===== config.mk =====
export PLATFORM = asap7
export DESIGN_NAME = inst_encoder_loader
export DESIGN_NICKNAME = d
export VERILOG_FILES = /design/src/rtl/inst_encoder_loader.sv
export SDC_FILE = /design/constraint.sdc
export NUM_CORES = 1
export LEC_CHECK = 0
export BUFFER_PORTS_ARGS = -buffer_cell BUFx2_ASAP7_75t_R
export CORE_MARGIN = 1.5
export CORE_UTILIZATION = 59
export CORNER = WC
export DETAILED_ROUTE_END_ITERATION = 8
export GPL_ROUTABILITY_DRIVEN = 0
export GPL_TIMING_DRIVEN = 0
export PLACE_DENSITY = 0.81
export SLEW_MARGIN = 10
export SYNTH_ARGS = -nofsm -noshare
export SYNTH_HDL_FRONTEND = slang
export SYNTH_SLANG_ARGS = --single-unit

===== constraint.sdc =====
# times in ps, capacitances in fF
create_clock -name clk -period 440 [get_ports clk]
set_input_delay 22 -clock clk [delete_from_list [all_inputs] [get_ports clk]]
set_output_delay 22 -clock clk [all_outputs]
set_load 0.5 [all_outputs]

===== src/rtl/inst_encoder_loader.sv =====
// Instruction encoder and program loader: packs field sets into 8-bit words,
// stages them in a small FIFO and streams them into instruction memory.
module inst_encoder_loader #(
    parameter int PROG_DEPTH = 16,
    parameter int FIFO_DEPTH = 4,
    parameter int AW         = 4
) (
    input  logic          clk,
    input  logic          reset,
    input  logic          start,
    input  logic          in_valid,
    output logic          in_ready,
    input  logic [1:0]    op,
    input  logic [1:0]    dest_addr,
    input  logic [1:0]    src1_addr,
    input  logic [1:0]    src2_addr,
    input  logic          in_last,
    output logic          mem_we,
    output logic [AW-1:0] mem_addr,
    output logic [7:0]    mem_wdata,
    output logic          done,
    output logic [AW:0]   inst_count
);

    localparam int FAW = (FIFO_DEPTH > 1) ? $clog2(FIFO_DEPTH) : 1;

    localparam logic [AW:0]    PROG_MAX = (AW+1)'(PROG_DEPTH);
    localparam logic [AW:0]    CNT_ONE  = (AW+1)'(1);
    localparam logic [FAW:0]   FIFO_MAX = (FAW+1)'(FIFO_DEPTH);
    localparam logic [FAW:0]   FCNT_ONE = (FAW+1)'(1);
    localparam logic [FAW-1:0] PTR_ONE  = FAW'(1);

    typedef enum logic [1:0] {
        IDLE,
        LOAD,
        DONE
    } state_t;

    state_t state;
    state_t state_nxt;

    logic [7:0]     fifo_mem [FIFO_DEPTH];
    logic [FAW-1:0] rd_ptr;
    logic [FAW-1:0] wr_ptr;
    logic [FAW:0]   fifo_count;
    logic [AW:0]    accepted;
    logic           last_seen;
    logic           push;
    logic           pop;
    logic           begin_load;

    // start only matters outside LOAD; a pulse mid-load is dropped
    assign begin_load = start && (state != LOAD);

    assign in_ready = (state == LOAD) && (fifo_count < FIFO_MAX)
                      && !last_seen && (accepted < PROG_MAX);

    assign push = in_valid && in_ready;
    assign pop  = (state == LOAD) && (fifo_count != '0);
    assign done = (state == DONE);

    always_ff @(posedge clk) begin
        if (!reset) begin
            state <= IDLE;
        end else begin
            state <= state_nxt;
        end
    end

    always_comb begin
        state_nxt = state;
        unique case (state)
            IDLE: begin
                if (start) state_nxt = LOAD;
            end
            LOAD: begin
                // an empty FIFO implies no pop this cycle
                if ((fifo_count == '0) &&
                    (last_seen || (accepted == PROG_MAX)))
                    state_nxt = DONE;
            end
            DONE: begin
                if (start) state_nxt = LOAD;
            end
            default: state_nxt = IDLE;
        endcase
    end

    always_ff @(posedge clk) begin
        if (push) begin
            fifo_mem[wr_ptr] <= {op, dest_addr, src1_addr, src2_addr};
        end
    end

    always_ff @(posedge clk) begin
        if (!reset) begin
            rd_ptr     <= '0;
            wr_ptr     <= '0;
            fifo_count <= '0;
            accepted   <= '0;
            last_seen  <= 1'b0;
            mem_we     <= 1'b0;
            mem_addr   <= '0;
            mem_wdata  <= '0;
            inst_count <= '0;
        end else begin
            mem_we <= 1'b0;
            if (begin_load) begin
                rd_ptr     <= '0;
                wr_ptr     <= '0;
                fifo_count <= '0;
                accepted   <= '0;
                last_seen  <= 1'b0;
                mem_addr   <= '0;
                inst_count <= '0;
            end else begin
                if (push) begin
                    wr_ptr   <= wr_ptr + PTR_ONE;
                    accepted <= accepted + CNT_ONE;
                    if (in_last) last_seen <= 1'b1;
                end
                if (pop) begin
                    rd_ptr     <= rd_ptr + PTR_ONE;
                    mem_we     <= 1'b1;
                    mem_wdata  <= fifo_mem[rd_ptr];
                    mem_addr   <= inst_count[AW-1:0];
                    inst_count <= inst_count + CNT_ONE;
                end
                if (push && !pop) begin
                    fifo_count <= fifo_count + FCNT_ONE;
                end else if (pop && !push) begin
                    fifo_count <= fifo_count - FCNT_ONE;
                end
            end
        end
    end

endmodule


## Word level (Yosys, flattened, before mapping)

Memory sizes are Yosys's and may differ from the RTL's. A register that Yosys moved wholly into a read port is not among the register bits.
Cells that the tools add are included.

- Mux-type cells: 8
- Reduce and logical (&&, ||, !) cells: 23
- $add $sub $neg: 6
- Bitwise gates (word level): 2
- Order comparisons: 2
- Eq/ne operators: 6

Operator list:

| operator | count |
|---|---|
| adder 5 x 1 -> 5 bit, second input constant | 2 |
| logical AND 1 bit | 9 |
| 2-to-1 mux 3 bit | 2 |
| inequality test 2 x 1 -> 1 bit, second input constant | 3 |
| AND reduction 2 bit | 3 |
| equality test 5 bit, second input constant | 1 |
| < comparator 5 bit, second input constant | 1 |
| adder 2 x 1 -> 2 bit, second input constant | 2 |
| zero test 1 bit | 4 |
| 2-to-1 mux 2 bit | 2 |
| case mux 2 bit (2 select lines) | 1 |
| OR reduction 2 bit | 2 |
| adder 3 x 1 -> 3 bit, second input constant | 1 |
| zero test 3 bit | 1 |
| < comparator 3 bit, second input constant | 1 |
| 2-to-1 mux 1 bit | 3 |
| nonzero test 3 bit | 1 |
| subtractor 3 x 1 -> 3 bit, second input constant | 1 |
| equality test 2 x 1 -> 1 bit, second input constant | 1 |
| equality test 2 bit, second input constant | 1 |
| zero test 2 bit | 1 |
| inverter 1 bit | 2 |
| nonzero test 2 bit | 1 |
| logical OR 1 bit | 1 |

- RAM bits: 32
- Word-level logic and storage cells: 57
- Memories: 1
- Flip-flop bits (word level): 25

Memories:

| name | words | bits a word | read ports | clocked after memory_dff | wr ports | RTL line | RTL |
|---|---|---|---|---|---|---|---|
| fifo_mem | 4 | 8 | 1 | 1 | 1 | 42 | `logic [7:0] fifo_mem [FIFO_DEPTH];` |

## Logic depth before layout (Yosys ltp)

Gate-level depths: netlist of the first run.

- Depth in word-level cells: 9
- Mapped depth: 7
- Gate-level depth less buffers: 4

## Least setup slack after synthesis of the first run

OpenSTA, ideal clock, no wires.

- Path kind: register to register
- From: reg state[1]
- To: reg mem_wdata[5] (read register of fifo_mem)
- Library setup time: 7.9 ps
- Required time: 432.1 ps
- Path slack: 55.3 ps
- Buffers on the path: 2
- Clock period less this slack: 384.7 ps
- Cell stages (with the launch flop): 7
- Data arrival time: 376.8 ps
- Cells stage by stage: DFFHQNx1 > INVx1 > OR3x2 > BUFx6f > OR3x1 > OA211x2 > BUFx6f

- Word-level cells in the longest chain between the ends: 4
- Elaborated cells on any way between the ends: 6

Ends and longest elaborated chain:

| item | RTL line | RTL |
|---|---|---|
| start: declaration | 39 | `state_t state;` |
| start signal: assignment | 66 | `state <= state_nxt;` |
| inequality test 2 x 1 -> 1 bit | 53 | `assign begin_load = start && (state != LOAD);` |
| logical AND 1 bit | 53 |  |
| inverter 1 bit (no source line) | -- |  |
| AND reduction 2 bit (no source line) (*) | -- |  |
| end: declaration | 20 | `output logic [7:0] mem_wdata,` |

Mark *: on every way between the ends. The rest lies on a longest branch, timed or not.
A chain may end at the register's enable or synchronous reset.

## Worst setup path in the final report of the first run

- From: reg state[1]
- To: mem fifo_mem[3][7]

- Word-level cells in the longest chain between the ends: 7

Ends and longest elaborated chain:

| item | RTL line | RTL |
|---|---|---|
| equality test 2 x 1 -> 1 bit | 55 | `assign in_ready = (state == LOAD) && (fifo_count < FIFO_MAX)` |
| logical AND 1 bit | 55 |  |
| logical AND 1 bit (2 in series) | 56 | `&& !last_seen && (accepted < PROG_MAX);` |
| logical AND 1 bit | 58 | `assign push = in_valid && in_ready;` |
| 2-to-1 mux 1 bit | 90 | `if (push) begin` |
| 2-to-1 mux 1 bit (implied by the code) | 91 | `fifo_mem[wr_ptr] <= {op, dest_addr, src1_addr, src2_addr};` |
| end: declaration | 42 |  |

Every way passes these cells.

==> flow_summary.toml, run 1 <==
[layout]
diodes = 0
drive_gt1_frac = 0.383
final_cells = 482
layout.nets = 429
post-route-util = 0.712
syn2layout_area_growth_pct = 16.0

[detailed_routing]
dr.pass1.iters = 4
post_drt_wl_per_cell_um = 1.63
first_iter_violations = 76
wirelength_um = 784
vias_per_cell = 6.46
vias = 3114
ant_nets = 0
route.detailed.drc = 0

[setup_path]
cp_max_fo = 9
cp-start-kind = "register"
worstPathArrival_ps = 512
crit_path_end_kind = "register"
path_class = "register to register"
cp_data_required_time_ps = 533

[floorplan]
chipHeight_um = 11.6
dieWidth_um = 11.6
io_pins = 33
start_util = 0.614
dieArea_um2 = 136
placementRows = 31
core_area_um2 = 71.9

[clock_network]
cts_tree = "built"
clkTransAtPathRegs_ps = 51
htree_levels = 3
cts_sinks = 65
cts_made_buffers = 9
cts_setup_buffers = 0
clkLatencyLatePin_ps = 94
clk_path_buf_depth = 2
clock-root-buffer = "BUFx2"

[timing]
slew_violations = 0
clock.fmax_mhz = 2380
relSlewSlack = 0.646
min_period_ps = 419
hold_violations = 0
setup_viol = 0
finClkSkew_ps = 8.90
rsz0062_at_grt = "false"
setup_tns_ps = 0
worstMarginPinSlew_ps = 113
final.period_utilization = 0.953

[synthesis]
yosysSeqAreaShare = 0.429
synth_top_area_frac = 0.429
yosysWarnings = 1
synth-seq-cells = 65
synthTopCellsByArea = "DFFHQNx1 (43%), OA211x2 (7.4%), NAND2x1 (6.5%)"
syn_area_per_cell_um2 = 0.125
synth_area_um2 = 44.1
yosysTopAreaCell = "DFFHQNx1"
ys_types = 29
synthCells = 353
syn_nets = 366

[power_and_ir_drop]
leakagePower_nw = 697
ir_drop_mv = 1.80
powerDensity_nw_per_um2 = 5690

[global_routing]
grt_first_pass_wirelength_um = 1290
grt_usage = 0.0726
grt_max_degree = 11
grt-ovfl-total = 0
grt_pass1_vias = 2866

[run]
drv_cap = 0

[placed_design]
portBuffers = 32
dp.cells = 447
dp.final_hpwl_um = 584

[outcome]
status = "completed"

[hold_path]
min_path_type = "input pin to register"
==> report_power, final <==
group,switching (W),leakage [nW],internal (W)
combinational,0.0000189,503,0.0000256
sequential,0.00000665,171,0.000153
clock,0.0000468,22.7,0.0000397
total,0.0000723,697,0.000218
==> what timing repair did <==
item / CTS / global route
hold buffers: 18 / 2
setup endpoints to repair: 0 / 1
hold endpoints to repair: 37 / 2
resized for setup: 0 / 1
==> worst max-delay path: stages (launching register included) <==
cell and delay, ps:
DFFHQNx1 119, INVx2 44, OR5x1 75, BUFx3 41
OR3x1 82, AO21x2 53
==> layout make-up <==
class,instances,area [um^2]
clock buffers,14,1.37
multi-input cells,195,19.7
inverters,60,2.65
repair buffers,52,3.79
flip-flops and latches,65,19.0
fillers,389,20.7
well taps,62,1.81
plain buffers,33,2.84
clock inverters,1,0.0729
==> path summary, 6_finish.rpt <==
path,startpoint,end,slack [ps],depth (start not counted)
setup reg to reg,state[1],fifo_mem[3][7],21,5
hold reg to reg,fifo_mem[3][3],fifo_mem[3][3],97,2
hold / removal,dest_addr[0],fifo_mem[2][4],6,4
setup / recovery,state[1],fifo_mem[3][7],21,5
==> layer usage <==
layer	wire length (um)	GRT usage	part of all wire	vias up
M7	0	0	0	-
M3	353	0.138	0.45	182
M6	0	0	0	0
M1	-	-	-	1308
M5	24	0.0240	0.031	0
M2	322	0.173	0.41	1596
M4	84	0.0185	0.11	28
==> synthesized netlist by cell type <==
| library cell | number |
|---|---|
| BUFx2 | 23 |
| OR4x1 | 2 |
| BUFx3 | 5 |
| NAND3x1 | 2 |
| AO32x1 | 1 |
| XNOR2x2 | 5 |
| AND2x2 | 10 |
| NAND2x1 | 33 |
| AO31x2 | 1 |
| OAI21x1 | 4 |
| OR2x2 | 1 |
| OR5x1 | 5 |
| AND3x1 | 19 |
| NOR2x1 | 2 |
| AOI21x1 | 3 |
| AOI221x1 | 1 |
| AND5x1 | 3 |
| OR3x2 | 1 |
| AO21x2 | 1 |
| OA21x2 | 12 |
| INVx1 | 59 |
| INVx2 | 1 |
| OR3x1 | 13 |
| DFFHQNx1 | 65 |
| AO21x1 | 28 |
| AND4x1 | 19 |
| NOR3x1 | 1 |
| BUFx6f | 5 |
| OA211x2 | 28 |
==> sequential cells by signal (all words and copies together) (netlist names) <==
name        flops
accepted        5
fifo_count      3
fifo_mem       32
inst_count      5
last_seen       1
mem_addr        4
mem_wdata       8
mem_we          1
rd_ptr          2
state           2
wr_ptr          2
==> placed cells by master, fill, tap and decap left out, drive strengths merged <==
cell,Yosys,routed
BUF,33,99
DFFHQN,65,65
INV,60,61
NAND2,33,33
AO21,29,29
OA211,28,28
AND4,19,19
AND3,19,19
OR3,14,14
OA21,12,12
AND2,10,10
OR5,5,5
XNOR2,5,5
OAI21,4,4
AND5,3,3
AOI21,3,3
OR4,2,2
NAND3,2,2
NOR2,2,2
OR2,1,1
AO31,1,1
AO32,1,1
NOR3,1,1
AOI221,1,1
==> kinds of logic after synthesis <==
logic type,after synthesis,synth area share
buf+inv,93,0.124
compound gates,79,0.191
simple gates,111,0.238
xor+xnor,5,0.0182
flops,65,0.429
==> per-stage QoR <==
stage | total power (W) | hold WS [ps] | instance area [um^2] | setup slack (ps)
floorplan | 0.000201 | 39.1 | 44.1 | 55.3
global placement | 0.000208 | 71.6 | 48.3 | 26.6
detailed placement | 0.000208 | 71.8 | 48.3 | 24.6
CTS | 0.000291 | 0.842 | 51.0 | 11.3
global route | 0.000299 | 0.532 | 51.2 | 8.33
finish | 0.000291 | 5.85 | 51.2 | 20.7
Note: power is estimated with default switching activity, not from simulation.
==> run 2, diff against run 1 <==
--- a/config.mk
+++ b/config.mk
@@ -7,2 +7,3 @@
 export LEC_CHECK = 0
+export ABC_AREA = 1
 export BUFFER_PORTS_ARGS = -buffer_cell BUFx2_ASAP7_75t_R
--- a/constraint.sdc
+++ b/constraint.sdc
@@ -4,2 +4,2 @@
 set_output_delay 22 -clock clk [all_outputs]
-set_load 0.5 [all_outputs]
+set_load 10 [all_outputs]
==> flow_summary.toml, run 2 <==
[timing]
fin_ws_ps = 11.3
hold_violations = 0
finClkSkew_ps = 9.30
relSlewSlack = 0.483
rsz0062_at_grt = "false"
hold_slack_ps = 7.08
worstMarginPinSlew_ps = 166
min_period_ps = 429
final.period_utilization = 0.974
setup_tns_ps = 0
clock.fmax_mhz = 2330
slew_violations = 0
setup_viol = 0

[clock_network]
htree_levels = 3
clock-root-buffer = "BUFx2"
clkLatencyLatePin_ps = 96
clkTransAtPathRegs_ps = 56
clk_path_buf_depth = 2
cts_tree = "built"
cts_made_buffers = 9
cts_sinks = 65

[floorplan]
start_util = 0.617
chipHeight_um = 11.7
io_pins = 33
core_area_um2 = 72.3
dieArea_um2 = 137
dieWidth_um = 11.7
placementRows = 31

[setup_path]
slowest_stage = "DFFHQNx1"
path_cells = "INVx2 > NAND3x1 > OR4x2 > NOR2x2 > BUFx12f > NAND2x1 > OAI21x1"
cpPeakStageDelay_ps = 115
crit_buf_inv = 2
crit_path_end_kind = "register"
path_class = "register to register"
cp_data_required_time_ps = 516
cp-start-kind = "register"
worstPathArrival_ps = 505
cp_max_fo = 10
crit_family = "simple AND/OR/NAND/NOR gates"

[placed_design]
post_dp_cell_area_um2 = 48.7
portBuffers = 32
dpl_worst_slack_ps = 23.1
dp.final_hpwl_um = 565

[layout]
diodes = 0
drive_gt1_frac = 0.314
layout_common_cells = "BUFx2 (72), DFFHQNx1 (65), NAND2x1 (51)"
layout_commonest_cell = "BUFx2"
regMostFlops = "fifo_mem"
fin_area_um2 = 53.0
largest_register_ffs = 32
reg_top3 = "fifo_mem: 32 flops, mem_wdata: 8 flops"
layout.nets = 412
syn2layout_area_growth_pct = 18.8

[detailed_routing]
vias = 2931
first_iter_violations = 63
post_drt_wl_per_cell_um = 1.61
vias_per_cell = 6.29
dr.pass1.iters = 2
ant_nets = 0
wirelength_um = 752
route.detailed.drc = 0

[power_and_ir_drop]
powerDensity_nw_per_um2 = 9660
leakagePower_nw = 703
ir_drop_mv = 3.70

[synthesis]
synth_top_area_frac = 0.425
yosysWarnings = 1
ys_types = 26
syn_nets = 344
dominantRegCellSynth = "DFFHQNx1"
syn_area_per_cell_um2 = 0.135
synthTopCellsByArea = "DFFHQNx1 (43%), NAND2x1 (10%), OAI21x1 (9.9%)"
synthCells = 331
yosysSeqAreaShare = 0.425
synth_common_cells = "DFFHQNx1 (65), NAND2x1 (51), OAI21x1 (38)"
synth-seq-cells = 65
yosysTopAreaCell = "DFFHQNx1"
yosysMostFrequentCell = "DFFHQNx1"
async_reset_ff_frac = 0
synth_area_um2 = 44.6

[hold_path]
min_path_type = "input pin to register"

[global_routing]
m2_usage = 0.169
grt-ovfl-total = 0
grt_busiest_layer = "M2"
grt_pass1_vias = 2787
m3_usage = 0.134
grt_util_m4 = 0.0205
grt_first_pass_wirelength_um = 1260
grt_usage = 0.0707
grt_max_degree = 13

[run]
drv_cap = 0

[outcome]
status = "completed"
run 2: changes by cell type in the layout (fill, tap and decap cells not counted), sizes merged, moves of 5 or more:
cell	previous run	this run
AND4	19	1
AOI21	3	13
BUF	99	84
INV	61	41
NAND2	33	51
NOR2	2	17
OA21	12	17
OA211	28	0
OAI21	4	38
OR3	14	7
OR5	5	0
XNOR2	5	0
run 2: path summary, 6_finish.rpt:
path                                      from  cells past startpoint  slack, ps             end
worst max-delay path                  state[0]                      7         11  fifo_mem[3][7]
worst min-delay path                  in_valid                      5          7   fifo_count[2]
worst max register to register        state[0]                      7         11  fifo_mem[3][7]
worst min register to register  fifo_mem[1][6]                      1         74  fifo_mem[1][6]
run 2: per-stage QoR:
step,total power [W],utilization,instances
floorplan,0.000360,-,331
global placement,0.000383,0.674,425
detailed placement,0.000385,0.674,425
CTS,0.000511,0.728,463
global route,0.000527,0.732,466
finish,0.000512,0.732,466
run 2: area by class of cell:
class | count | area, um^2
Clock inverter | 3 | 0.248
Inverter | 38 | 1.75
Timing Repair Buffer | 57 | 4.23
Buffer | 14 | 1.88
Tap cell | 62 | 1.81
Sequential cell | 65 | 19.0
Fill cell | 376 | 19.4
Clock buffer | 13 | 2.08
Multi-Input combinational cell | 214 | 22.0
run 2: kinds of logic (layout without fill, tap and decap cells):
logic type | count (synthesis) | count (layout) | synth area share
xor+xnor | 1 | 1 | 0.00360
simple gates | 110 | 110 | 0.241
compound gates | 103 | 103 | 0.249
buf+inv | 52 | 125 | 0.0814
flops | 65 | 65 | 0.425
run 2: report_power, final:
group / leakage [nW] / internal, W / total (W) / switching (W)
Sequential: 187 / 0.000191 / 0.000214 / 0.0000229
Combinational: 472 / 0.0000705 / 0.000168 / 0.0000975
Clock: 44.0 / 0.0000754 / 0.000129 / 0.0000536
run 2: layer usage:
metal	share of wire	routed length (um)	vias up
M1	-	-	1220
M2	0.42	319	1568
M3	0.46	346	122
M4	0.084	63	21
M5	0.029	22	0
M6	0	0	0
M7	0	0	-
run 2: tightest hold or removal path, stage by stage:
cell     delay (ps)
BUFx2            20
BUFx2            33
NAND3x2          23
NAND2x1          20
AOI21x1          14
run 2: repair_timing:
item | 4_1_cts | 5_1_grt
setup endpoints to repair | 0 | 1
gates resized for setup | 0 | 0
hold endpoints to repair | 38 | 1
setup buffers | 0 | 2
hold buffers | 22 | 1
==> run 3, diff against run 2 <==
CORE_UTILIZATION = 53   (was 59)
PLACE_DENSITY = 0.77   (was 0.81)
clock period = 360 ps   (was 440 ps; I/O delays follow)
==> flow_summary.toml, run 3 (synthesis gave the netlist of run 2 again) <==
[timing]
min_period_ps = 392
rsz0062_at_grt = "true"
clock.fmax_mhz = 2550
worstMarginPinSlew_ps = 165
final.period_utilization = 1.09
finClkSkew_ps = 10.3
fin_ws_ps = -32.1
setup_viol = 55
relSlewSlack = 0.485
slew_violations = 0
hold_violations = 0
setup_tns_ps = -723

[floorplan]
chipHeight_um = 12.2
core_area_um2 = 81.3
io_pins = 33
dieArea_um2 = 148
placementRows = 33
start_util = 0.548
dieWidth_um = 12.2

[hold_path]
min_path_type = "input pin to register"
hold_end = "fifo_mem[3][1]"
min-delay-start = "src2_addr[1]"
hold_depth = 5

[layout]
regMostFlops = "fifo_mem"
layout.nets = 453
n_fill_cell = 369
final_cells = 511
layout_common_cells = "BUFx2 (82), DFFHQNx1 (65), OAI21x1 (38)"
largest_register_ffs = 32
post-route-util = 0.740
layout_commonest_cell = "BUFx2"
syn2layout_area_growth_pct = 34.9
diodes = 0
reg_top3 = "fifo_mem: 32 flops, mem_wdata: 8 flops"
drive_gt1_frac = 0.452

[setup_path]
reg2reg_depth = 7
cp_data_required_time_ps = 432
cp_max_fo = 5
rrSetupSlack_ps = -32
r2r-end = "fifo_mem[3][2]"
worstPathArrival_ps = 464
cp-start-kind = "register"
path_class = "register to register"
worstReg2RegStart = "state[0]"
crit_path_end_kind = "register"

[placed_design]
dpl_worst_slack_ps = -63.5
dp.final_hpwl_um = 562
portBuffers = 32
dp.cells = 429

[global_routing]
grt_first_pass_wirelength_um = 1440
grt_usage = 0.0758
grt-ovfl-total = 0
grt_max_degree = 12
grt_pass1_vias = 3014

[detailed_routing]
wl_m2_um = 361
ant_nets = 0
route.detailed.drc = 0
vias = 3253
post_drt_wl_per_cell_um = 1.78
dr.pass1.iters = 2
wirelength_um = 908
m3WireLength_um = 439
vias_per_cell = 6.37
first_iter_violations = 48
top_layer_used = "M5"
dr_wl_m4_um = 77

[power_and_ir_drop]
powerDensity_nw_per_um2 = 11100
leakagePower_nw = 911
ir_drop_mv = 4.25

[clock_network]
clkTransAtPathRegs_ps = 51
cts_made_buffers = 9
cts_tree = "built"
cts_sinks = 65
clk_path_buf_depth = 2
clkLatencyLatePin_ps = 98
clock-root-buffer = "BUFx2"
htree_levels = 3

[outcome]
status = "finished with violations"
violations = "setup timing"

[run]
drv_cap = 0
==> run 3: timing repair <==
action	CTS	global route
setup buffers	31	7
hold buffers	25	1
gates resized for setup	38	21
pin swaps	12	8
cloned	2	0
hold endpoints to repair	44	1
setup endpoints to repair	65	62
==> run 3: layout make-up <==
type                    count  area (um^2)  area share
inverters                  38         1.76      0.0293
well taps                  66         1.92      0.0320
repair buffers             98         9.20       0.153
flip-flops and latches     65         19.0       0.315
clock buffers              15         2.08      0.0347
plain buffers              14         2.01      0.0335
multi-input cells         214         24.1       0.401
clock inverters             1       0.0729     0.00121
==> run 3: how the worst max path moves through the flow <==
stage                         from        endpoint  slack, ps  cells past startpoint
final                     state[0]  fifo_mem[3][2]        -32                      7
after global routing      state[1]       rd_ptr[1]        -41                      8
after CTS                 state[1]   inst_count[1]        -25                      8
after detailed placement  state[1]   fifo_count[1]        -63                      7
after global placement    state[1]    mem_wdata[0]        -61                      8
after floorplan           state[1]   fifo_count[1]        -31                      7
==> run 3: where the power goes <==
group	internal, W	switching (W)	total (W)
logic	0.000121	0.000137	0.000259
registers	0.000233	0.0000273	0.000261
clock network	0.0000848	0.0000621	0.000147
total	0.000439	0.000227	0.000667
==> run 3: through the flow <==
stage	cell area [um^2]	hold slack, ps	total power (W)
global route	60.1	7.03	0.000687
floorplan	45.1	21.8	0.000445
detailed placement	49.4	58.4	0.000475
finish	60.1	11.5	0.000667
global placement	49.4	58.7	0.000473
CTS	58.5	0.240	0.000658
==> run 3: worst max-delay path, cell delays in order (launching register included) <==
cell and delay, ps:
DFFHQNx1 110, INVx2 32, NAND3x2 24, OR4x2 87
NOR2x2 38, BUFx6f 43, NAND2x1 19, OAI21x1 13
==> run 3: routing by layer <==
metal / GRT usage / vias up
M1: - / 1300
M2: 0.176 / 1746
M3: 0.148 / 172
M4: 0.0199 / 35
M5: 0.0255 / 0
M6: 0 / 0
M7: 0 / -
